[src/rtl/crf_lut_bank_if.sv]
// Pixel, result and configuration bundle for the CRF lookup bank.
// The host/source side uses master; the lookup bank uses slave.
interface crf_lut_bank_if #(
    parameter int unsigned PIXEL_W  = 5,
    parameter int unsigned DATA_W   = 12,
    parameter int unsigned CHANNELS = 3,
    parameter int unsigned CH_W     = 2
);
    logic                               clk_en;
    logic                               pix_valid;
    logic [CHANNELS*PIXEL_W-1:0]        pix_data;
    logic                               out_valid;
    logic [CHANNELS*DATA_W-1:0]         out_g;
    logic [CHANNELS*(PIXEL_W-1)-1:0]    out_w;
    logic                               cfg_wr;
    logic [CH_W-1:0]                    cfg_chan;
    logic [PIXEL_W-1:0]                 cfg_addr;
    logic [DATA_W-1:0]                  cfg_data;
    logic                               cfg_swap;
    logic                               frame_start;
    logic                               swap_pending;
    logic                               init_done;

    modport master (
        output clk_en, pix_valid, pix_data,
        output cfg_wr, cfg_chan, cfg_addr, cfg_data, cfg_swap, frame_start,
        input  out_valid, out_g, out_w, swap_pending, init_done
    );

    modport slave (
        input  clk_en, pix_valid, pix_data,
        input  cfg_wr, cfg_chan, cfg_addr, cfg_data, cfg_swap, frame_start,
        output out_valid, out_g, out_w, swap_pending, init_done
    );
endinterface

[src/rtl/crf_lut_bank.sv]
// Double-buffered multi-channel CRF lookup: Z -> g(Z) from a runtime-loadable
// table plus a hat weight w(Z), two-cycle registered pipeline.
module crf_lut_bank #(
    parameter int unsigned PIXEL_W  = 5,
    parameter int unsigned DATA_W   = 12,
    parameter int unsigned CHANNELS = 3,
    parameter int unsigned CH_W     = 2
) (
    input logic           clk,
    input logic           rst,
    crf_lut_bank_if.slave bus
);
    localparam int unsigned DEPTH = 1 << PIXEL_W;
    localparam int unsigned WW    = PIXEL_W - 1;
    localparam int unsigned SHIFT = DATA_W - PIXEL_W;

    localparam logic [0:0] ST_INIT = 1'b0;
    localparam logic [0:0] ST_RUN  = 1'b1;

    localparam logic [PIXEL_W-1:0] ZMAX   = '1;
    localparam logic [PIXEL_W-1:0] HALF   = ZMAX >> 1;
    localparam logic [CH_W:0]      CH_LIM = (CH_W+1)'(CHANNELS);

    logic [0:0]         state_q, state_d;
    logic [PIXEL_W-1:0] init_cnt_q, init_cnt_d;
    logic               bank_q, bank_d;
    logic               swap_pending_q, swap_pending_d;
    logic               init_done_q, init_done_d;

    logic                            s1_valid_q;
    logic [CHANNELS*PIXEL_W-1:0]     s1_pix_q;
    logic                            out_valid_q;
    logic [CHANNELS*DATA_W-1:0]      out_g_q;
    logic [CHANNELS*WW-1:0]          out_w_q;

    logic                            init_c, run_c, adv_c, cfg_ok_c;
    logic [PIXEL_W-1:0]              waddr_c;
    logic [DATA_W-1:0]               wdata_c;
    logic [CHANNELS*DATA_W-1:0]      rd_g_c;
    logic [CHANNELS*WW-1:0]          w_c;

    // Control state register
    always_ff @(posedge clk) begin
        if (rst) begin
            state_q        <= ST_INIT;
            init_cnt_q     <= '0;
            bank_q         <= 1'b0;
            swap_pending_q <= 1'b0;
            init_done_q    <= 1'b0;
        end else begin
            state_q        <= state_d;
            init_cnt_q     <= init_cnt_d;
            bank_q         <= bank_d;
            swap_pending_q <= swap_pending_d;
            init_done_q    <= init_done_d;
        end
    end

    // Identity fill, then swap arbitration on frame boundaries
    always_comb begin
        state_d        = state_q;
        init_cnt_d     = init_cnt_q;
        bank_d         = bank_q;
        swap_pending_d = swap_pending_q;
        init_done_d    = init_done_q;
        case (state_q)
            ST_INIT: begin
                init_cnt_d = init_cnt_q + PIXEL_W'(1);
                if (init_cnt_q == ZMAX) begin
                    state_d     = ST_RUN;
                    init_done_d = 1'b1;
                end
            end
            ST_RUN: begin
                if (bus.frame_start && (swap_pending_q || bus.cfg_swap)) begin
                    bank_d         = ~bank_q;
                    swap_pending_d = 1'b0;
                end else if (bus.cfg_swap) begin
                    swap_pending_d = 1'b1;
                end
            end
            default: state_d = ST_INIT;
        endcase
    end

    assign init_c   = (state_q == ST_INIT);
    assign run_c    = (state_q == ST_RUN);
    assign adv_c    = run_c && bus.clk_en;
    assign cfg_ok_c = run_c && bus.cfg_wr && ({1'b0, bus.cfg_chan} < CH_LIM);
    assign waddr_c  = init_c ? init_cnt_q : bus.cfg_addr;
    assign wdata_c  = init_c ? (DATA_W'(init_cnt_q) << SHIFT) : bus.cfg_data;

    for (genvar c = 0; c < CHANNELS; c++) begin : g_ch
        logic [DATA_W-1:0]  mem0 [DEPTH];
        logic [DATA_W-1:0]  mem1 [DEPTH];
        logic [DATA_W-1:0]  rd_q;
        logic [PIXEL_W-1:0] raddr;
        logic [PIXEL_W-1:0] z;
        logic [PIXEL_W-1:0] wf;
        logic               hit;

        assign raddr = bus.pix_data[c*PIXEL_W +: PIXEL_W];
        assign hit   = cfg_ok_c && (bus.cfg_chan == CH_W'(c));

        // INIT fills both banks; host writes only reach the shadow bank
        always_ff @(posedge clk) begin
            if (init_c || (hit && bank_q))  mem0[waddr_c] <= wdata_c;
            if (init_c || (hit && !bank_q)) mem1[waddr_c] <= wdata_c;
            if (adv_c) rd_q <= bank_q ? mem1[raddr] : mem0[raddr];
        end

        assign z  = s1_pix_q[c*PIXEL_W +: PIXEL_W];
        assign wf = (z <= HALF) ? z : (ZMAX - z);
        assign rd_g_c[c*DATA_W +: DATA_W] = rd_q;
        assign w_c[c*WW +: WW]            = WW'(wf);
    end

    // Lookup pipeline; frozen whenever clk_en is low
    always_ff @(posedge clk) begin
        if (rst) begin
            s1_valid_q  <= 1'b0;
            s1_pix_q    <= '0;
            out_valid_q <= 1'b0;
            out_g_q     <= '0;
            out_w_q     <= '0;
        end else if (adv_c) begin
            s1_valid_q  <= bus.pix_valid;
            s1_pix_q    <= bus.pix_data;
            out_valid_q <= s1_valid_q;
            out_g_q     <= rd_g_c;
            out_w_q     <= w_c;
        end
    end

    assign bus.out_valid    = out_valid_q;
    assign bus.out_g        = out_g_q;
    assign bus.out_w        = out_w_q;
    assign bus.swap_pending = swap_pending_q;
    assign bus.init_done    = init_done_q;
endmodule

[src/flat_wrapper.sv]
// flat-port wrapper written by rule: the top's interface ports become plain ports
module crf_lut_bank_flat 
#(
    parameter int unsigned PIXEL_W  = 5,
    parameter int unsigned DATA_W   = 12,
    parameter int unsigned CHANNELS = 3,
    parameter int unsigned CH_W     = 2
)
  (clk, rst, bus_clk_en, bus_pix_valid, bus_pix_data, bus_cfg_wr, bus_cfg_chan, bus_cfg_addr, bus_cfg_data, bus_cfg_swap, bus_frame_start, bus_out_valid, bus_out_g, bus_out_w, bus_swap_pending, bus_init_done);
  crf_lut_bank_if #(.PIXEL_W(PIXEL_W), .DATA_W(DATA_W), .CHANNELS(CHANNELS), .CH_W(CH_W)) bus_i ();
  input logic clk;
  input logic rst;
  input wire logic [$bits(bus_i.clk_en)-1:0] bus_clk_en;
  input wire logic [$bits(bus_i.pix_valid)-1:0] bus_pix_valid;
  input wire logic [$bits(bus_i.pix_data)-1:0] bus_pix_data;
  input wire logic [$bits(bus_i.cfg_wr)-1:0] bus_cfg_wr;
  input wire logic [$bits(bus_i.cfg_chan)-1:0] bus_cfg_chan;
  input wire logic [$bits(bus_i.cfg_addr)-1:0] bus_cfg_addr;
  input wire logic [$bits(bus_i.cfg_data)-1:0] bus_cfg_data;
  input wire logic [$bits(bus_i.cfg_swap)-1:0] bus_cfg_swap;
  input wire logic [$bits(bus_i.frame_start)-1:0] bus_frame_start;
  output wire logic [$bits(bus_i.out_valid)-1:0] bus_out_valid;
  output wire logic [$bits(bus_i.out_g)-1:0] bus_out_g;
  output wire logic [$bits(bus_i.out_w)-1:0] bus_out_w;
  output wire logic [$bits(bus_i.swap_pending)-1:0] bus_swap_pending;
  output wire logic [$bits(bus_i.init_done)-1:0] bus_init_done;
  assign bus_i.clk_en = bus_clk_en;
  assign bus_i.pix_valid = bus_pix_valid;
  assign bus_i.pix_data = bus_pix_data;
  assign bus_i.cfg_wr = bus_cfg_wr;
  assign bus_i.cfg_chan = bus_cfg_chan;
  assign bus_i.cfg_addr = bus_cfg_addr;
  assign bus_i.cfg_data = bus_cfg_data;
  assign bus_i.cfg_swap = bus_cfg_swap;
  assign bus_i.frame_start = bus_frame_start;
  assign bus_out_valid = bus_i.out_valid;
  assign bus_out_g = bus_i.out_g;
  assign bus_out_w = bus_i.out_w;
  assign bus_swap_pending = bus_i.swap_pending;
  assign bus_init_done = bus_i.init_done;
  crf_lut_bank #(.PIXEL_W(PIXEL_W), .DATA_W(DATA_W), .CHANNELS(CHANNELS), .CH_W(CH_W)) u_core (.clk(clk), .rst(rst), .bus(bus_i));
endmodule
[config.mk]
export PLATFORM = ihp-sg13g2
export DESIGN_NAME = crf_lut_bank_flat
export DESIGN_NICKNAME = d
export VERILOG_FILES = /design/src/rtl/crf_lut_bank_if.sv /design/src/rtl/crf_lut_bank.sv /design/src/flat_wrapper.sv
export SDC_FILE = /design/constraint.sdc
export NUM_CORES = 2
export LEC_CHECK = 0
export ABC_AREA = 1
export BUFFER_PORTS_ARGS = -buffer_cell sg13g2_buf_4
export CAP_MARGIN = 20
export CORE_MARGIN = 25
export CORE_UTILIZATION = 42
export CTS_CLUSTER_DIAMETER = 40
export DETAILED_ROUTE_END_ITERATION = 8
export GPL_ROUTABILITY_DRIVEN = 0
export SLEW_MARGIN = 20
export SYNTH_ARGS = -nofsm -noshare
export SYNTH_HDL_FRONTEND = slang
export SYNTH_SLANG_ARGS = --single-unit
[constraint.sdc]
create_clock -name clk -period 2.93 [get_ports clk]
set_input_delay 0.1465 -clock clk [delete_from_list [all_inputs] [get_ports clk]]
set_output_delay 0.1465 -clock clk [all_outputs]
set_load 0.005 [all_outputs]
# Word-level counts from Yosys, hierarchy flattened
# Memories as Yosys holds them, arrays and structs flattened.
# Cells that the tools add are included.
op_classes:
  addsub: 4
  n_lt_le_gt_ge: 4
  eq_ne: 3
  n_mux: 24
  bitwise_logic: 2
  n_reduce_logical: 26
op_table:
  columns: ["op", "count"]
  rows:
  - ["12-bit 2-to-1 mux", 4]
  - ["1-bit 2-to-1 mux", 16]
  - ["5-bit by 4-bit less-or-equal comparator with 1-bit output (second input constant)", 3]
  - ["1-bit logical AND", 13]
  - ["4-bit 2-to-1 mux", 3]
  - ["4-bit subtractor (first input constant)", 3]
  - ["1-bit logical OR", 7]
  - ["2-bit AND reduction", 3]
  - ["5-bit by 1-bit adder with 5-bit output (second input constant)", 1]
  - ["5-bit equality test (second input constant)", 1]
  - ["5-bit 2-to-1 mux", 1]
  - ["2-bit by 1-bit equality test with 1-bit output (second input constant)", 1]
  - ["2-bit equality test (second input constant)", 1]
  - ["2-bit zero test", 1]
  - ["2-bit less-than comparator (second input constant)", 1]
  - ["1-bit NOT", 2]
  - ["2-bit nonzero test", 1]
  - ["1-bit zero test", 1]
word_totals:
  ff_bits: 110
  mem_bits_rw: 2304
  in_bits: 41
  output_inout_bits: 51
  mem_count: 6
memory_table:
  columns: ["memory", "depth", "word_bits", "read_ports", "rd_ports_with_merged_regs", "wr", "line", "rtl"]
  rows:
  - ["u_core.g_ch[0].mem0", 32, 12, 1, 0, 1, "crf_lut_bank.sv:94", "logic [DATA_W-1:0] mem0 [DEPTH];"]
  - ["u_core.g_ch[0].mem1", 32, 12, 1, 0, 1, "crf_lut_bank.sv:95", "logic [DATA_W-1:0] mem1 [DEPTH];"]
  - ["u_core.g_ch[1].mem0", 32, 12, 1, 0, 1, "crf_lut_bank.sv:94", null]
  - ["u_core.g_ch[1].mem1", 32, 12, 1, 0, 1, "crf_lut_bank.sv:95", null]
  - ["u_core.g_ch[2].mem0", 32, 12, 1, 0, 1, "crf_lut_bank.sv:94", null]
  - ["u_core.g_ch[2].mem1", 32, 12, 1, 0, 1, "crf_lut_bank.sv:95", null]

# Longest topological paths before layout
logic_depth:
  depth_word: 7
  ltp_mapped: 15
  depth_no_buf: 13

# Least setup slack after synthesis
# OpenSTA, ideal clock, no wires.
synth_timing:
  path_type: "register to register"
  startpoint: "register u_core.state_q (netlist: u_core.run_c)"
  endpoint: "memory u_core.g_ch[1].mem1[27][11]"
  setup_time_ps: 130
  t_arrival_ps: 1187
  setup_slack_ps: 1613
  stages_incl_launch_ff: 14
  n_path_buf: 6
  synth_period_minus_slack_ps: 1317
  cell_sequence: "dfrbpq_1 -> buf_16 -> buf_16 -> a21oi_1 -> buf_8 -> inv_8 -> nor2_1 -> inv_4 -> nor2_2 -> buf_8 -> nand2_2 -> buf_8 -> buf_16 -> o21ai_1"
synth_via:
  elab_chain_len: 7
synth_rtl:
  columns: ["item", "line", "rtl"]
  rows:
  - ["from (decl)", "crf_lut_bank.sv:24", "logic [0:0] state_q, state_d;"]
  - ["from (signal assigned)", "crf_lut_bank.sv:51", "state_q <= state_d;"]
  - ["1-bit logical AND (2 in a row)", "crf_lut_bank.sv:89", "assign cfg_ok_c = run_c && bus.cfg_wr && ({1'b0, bus.cfg_chan} < CH_LIM);"]
  - ["1-bit logical AND", "crf_lut_bank.sv:103", "assign hit = cfg_ok_c && (bus.cfg_chan == CH_W'(c));"]
  - ["1-bit logical AND", "crf_lut_bank.sv:108", "if (init_c || (hit && !bank_q)) mem1[waddr_c] <= wdata_c;"]
  - ["1-bit logical OR", "crf_lut_bank.sv:108", null]
  - ["1-bit 2-to-1 mux", "crf_lut_bank.sv:108", null]
  - ["1-bit 2-to-1 mux (not written as such)", "crf_lut_bank.sv:108", null]
  - ["to (decl)", "crf_lut_bank.sv:95", null]
# Several ways; a longest one is shown, not always the timed one.

# Worst setup path in the final report
layout_timing:
  startpoint: "register u_core.state_q (netlist: u_core.run_c)"
  endpoint: "memory u_core.g_ch[0].mem1[26][3]"
layout_via:
  elab_chain_len: 7
layout_rtl:
  columns: ["item", "line"]
  rows:
  - ["1-bit logical AND (2 in a row)", "crf_lut_bank.sv:89"]
  - ["1-bit logical AND", "crf_lut_bank.sv:103"]
  - ["1-bit logical AND", "crf_lut_bank.sv:108"]
  - ["1-bit logical OR", "crf_lut_bank.sv:108"]
  - ["1-bit 2-to-1 mux", "crf_lut_bank.sv:108"]
  - ["1-bit 2-to-1 mux (not written as such)", "crf_lut_bank.sv:108"]
  - ["to (decl)", "crf_lut_bank.sv:95"]
# Several ways; a longest one is shown, not always the timed one.

==> impl_metrics.py <==
metrics = {
    "global_route": {
        "gr-usage-all-layers_pct": 10.1,
        "top_usage_layer": "Metal2",
        "use_metal4_pct": 0.260,
        "antenna_found_initial": 5,
        "grt_pass1_wl_um": 761000,
        "grt_pass1_vias": 103000,
        "gr-total-overflow": 0,
        "gr-usage-metal2_pct": 23.2,
        "metal3_usage_pct": 17.2,
        "grt_start_max_net_pins": 17,
    },
    "cts": {
        "insertion_delay_ps": 550,
        "htree_levels": 7,
        "cts.clk_slew.worst_paths_ps": 20,
        "clockBufferDepth": 5,
        "cts.sinks": 2414,
        "cts-root-buf": "buf_16",
        "cts_tree": "done",
        "cts_made_buffers": 691,
    },
    "cells_and_area": {
        "fin_nets": 17900,
        "drive_above_1_share_pct": 9.21,
        "final_area_mm2": 0.275,
        "area_growth_pct": 15.3,
    },
    "sta": {
        "fin_skew_ps": 23.9,
        "setup_violations": 0,
        "fmax_ghz": 0.390,
        "finalCritPeriodShare_pct": 87.4,
        "tightest_slew_ps": 684,
        "maxSlewViolCount": 0,
        "rsz0062_at_grt": "no",
        "fin_ws_ps": 369,
        "drv_fanout": 5,
        "hold_viol": 0,
        "finalCriticalPeriod_ps": 2560,
        "setup_tns_ps": 0,
        "slew_headroom_pct": 72.7,
    },
    "logic_synthesis": {
        "syn_inst": 14200,
        "synthTopCellsByCount": "nand2_1 (3590), o21ai_1 (2722), dfrbpq_1 (2414)",
        "synth_comb_area_leader": "simple AND/OR/NAND/NOR gates",
        "yosys_warnings": 1,
        "syn_area_mm2": 0.238,
        "syn_avg_cell_area_um2": 16.8,
        "synth_seq_area_share_pct": 49.6,
        "synth_top_area_share_pct": 49.6,
        "synth_cell_types": 30,
        "synthMuxAreaShare_pct": 0,
        "synth_compound_area_share_pct": 12.4,
        "synth_xor_area_share_pct": 0.0731,
        "yosys.area.top_type": "dfrbpq_1",
        "synth_simple_gate_area_share_pct": 22.1,
        "synth_area_leaders": "dfrbpq_1 (50%), nand2_1 (11%), o21ai_1 (10%), buf_16 (7.7%), nand3_1 (5.0%)",
        "ys.flop_type": "dfrbpq_1",
        "ys_seq_elements": 2414,
        "synth_most_common_cell": "nand2_1",
    },
    "worst_setup_path": {
        "cpMostUsedCell": "buf_1",
        "slowest_delay_ps": 430,
        "critical_path_buf_inv_count": 8,
        "timing_worst_setup_path_type": "reg2reg",
        "arrival_ps": 2960,
        "critical_path.top_delay_family": "buffers and inverters",
        "crit_fanout": 8,
        "worst_setup_path_end_kind": "register",
        "critPathLaunchType": "register",
        "worstPathRequired_ps": 3330,
        "slowest_stage": "dlygate4sd3_1",
        "path_cells": "buf_1 > inv_8 > nand2_2 > inv_4 > a21oi_2 > inv_4 > nor2_2 > dlygate4sd3_1 > nor2b_2 > buf_4 > nand2_2 > buf_1 > buf_1 > o21ai_1",
    },
    "outcome": {
        "violations": "fanout limit",
        "status": "complete, but fails checks",
    },
    "floorplan": {
        "start_util_pct": 42.3,
        "nWellTaps": 0,
        "fp.dieH_um": 803,
        "die-area_mm2": 0.645,
        "io_pins": 92,
        "die_w_um": 803,
        "rows": 198,
        "design.core.area_mm2": 0.563,
    },
    "drt": {
        "postRouteAntennaNets": 0,
        "drt_pass1_iterations": 5,
        "postRouteWirelength_um": 517000,
        "drc": 0,
        "avgViaCountPerCell": 5.72,
        "wl_per_cell_um": 28.5,
        "initialDrtViolationCount": 6377,
        "dr_total_vias": 104000,
    },
    "placement": {
        "hpwlAfterDp_um": 388000,
        "io_buffers": 91,
        "place_area_mm2": 0.237,
        "post-place-ws_ps": 456,
    },
    "hold_path": {
        "min_path_type": "in2reg",
    },
    "job": {
        "maxCapViolCount": 0,
    },
    "power": {
        "p_per_area_mw_per_mm2": 377,
        "vdd_drop_max_uv": 21000,
        "leakage_nw": 19800,
    },
}
==> placed cells by master (no fill, tap or decap), types with 45 or more instances in the layout <==
master,count
buf_8,100
tiehi,2414
inv_1,651
nand3_1,1325
nand3b_1,100
nor2_1,275
inv_4,45
buf_4,117
buf_1,1753
o21ai_1,2722
buf_2,110
nand2_2,416
buf_16,739
inv_2,102
a21oi_1,511
nand2b_1,615
dfrbpq_1,2414
nand2_1,3590
==> sequential cells by signal, indices dropped and copies added (netlist names) <==
signal	count
u_core.bank_q	1
u_core.bus.out_valid	1
u_core.bus.out_w	12
u_core.bus.init_done	1
u_core.run_c	1
u_core.g_ch.mem1	1152
u_core.init_cnt_q	5
u_core.bus.out_g	36
u_core.g_ch.mem0	1152
u_core.g_ch.rd_q	36
u_core.s1_valid_q	1
u_core.bus.swap_pending	1
u_core.s1_pix_q	15
==> area by class of cell <==
cell class	instances	area, um^2
fillers	32300	289000
clock buffers	830	35700
inverters	588	3280
flip-flops and latches	2414	118000
diodes	1	5.44
tie cells	2414	17500
multi-input cells	9702	82400
repair buffers	2011	16000
clock inverters	212	1530
==> path summary, 6_finish.rpt <==
| path | from | slack [ps] | to | depth (start not counted) |
|---|---|---|---|---|
| setup / recovery | u_core.run_c | 370 | u_core.g_ch[0].mem1[26][3] | 14 |
| hold / removal | bus_cfg_addr[3] | 200 | u_core.g_ch[2].mem0[31][9] | 9 |
| setup reg to reg | u_core.run_c | 370 | u_core.g_ch[0].mem1[26][3] | 14 |
| hold reg to reg | u_core.g_ch[1].mem1[22][9] | 280 | u_core.g_ch[1].mem1[22][9] | 2 |
==> tightest hold or removal path: stages <==
cell,delay [ps]
buf_4,70
a21oi_2,100
inv_2,60
nand2_2,40
nor2_1,40
inv_2,60
nor2_2,60
nand2_2,60
o21ai_1,60
==> per-stage QoR <==
stage	power [mW]	std cells	hold slack, ps	utilization (%)
after floorplan	49.2	16600	264	-
after global placement	49.7	17100	275	42.1
after detailed placement	49.8	17100	277	42.1
after CTS	103	18200	2.24	48.7
after global routing	106	18200	8.97	48.8
final	103	18200	198	48.8
==> power by group <==
group | internal, mW | total (mW) | switching, mW
Sequential | 45.7 | 46.0 | 0.284
Clock | 39.2 | 53.8 | 14.6
Combinational | 1.06 | 3.58 | 2.51
Total | 86.0 | 103 | 17.4
==> repair_timing <==
action,4_1_cts,5_1_grt
endpoints found under the setup margin,0,0
endpoints found under the hold margin,56,3
gates resized for setup,0,0
hold buffers,21,1
setup buffers,0,0
==> routing by layer <==
| layer | up-vias | routed length (um) | part of all wire [%] |
|---|---|---|---|
| Metal2 | 47800 | 253000 | 49 |
| Metal5 | - | 1610 | 0.31 |
| Metal3 | 2694 | 240000 | 46 |
| Metal1 | 53400 | - | - |
| Metal4 | 55 | 22200 | 4.3 |
==> kinds of logic after synthesis <==
family	count (synthesis)
AND/OR/NAND/NOR	6440
AO/OA/AOI/OAI	3250
flip-flops	2414
buffers and inverters	2044
XOR/XNOR	12
other	1
Note: power is estimated with default switching activity, not from simulation.
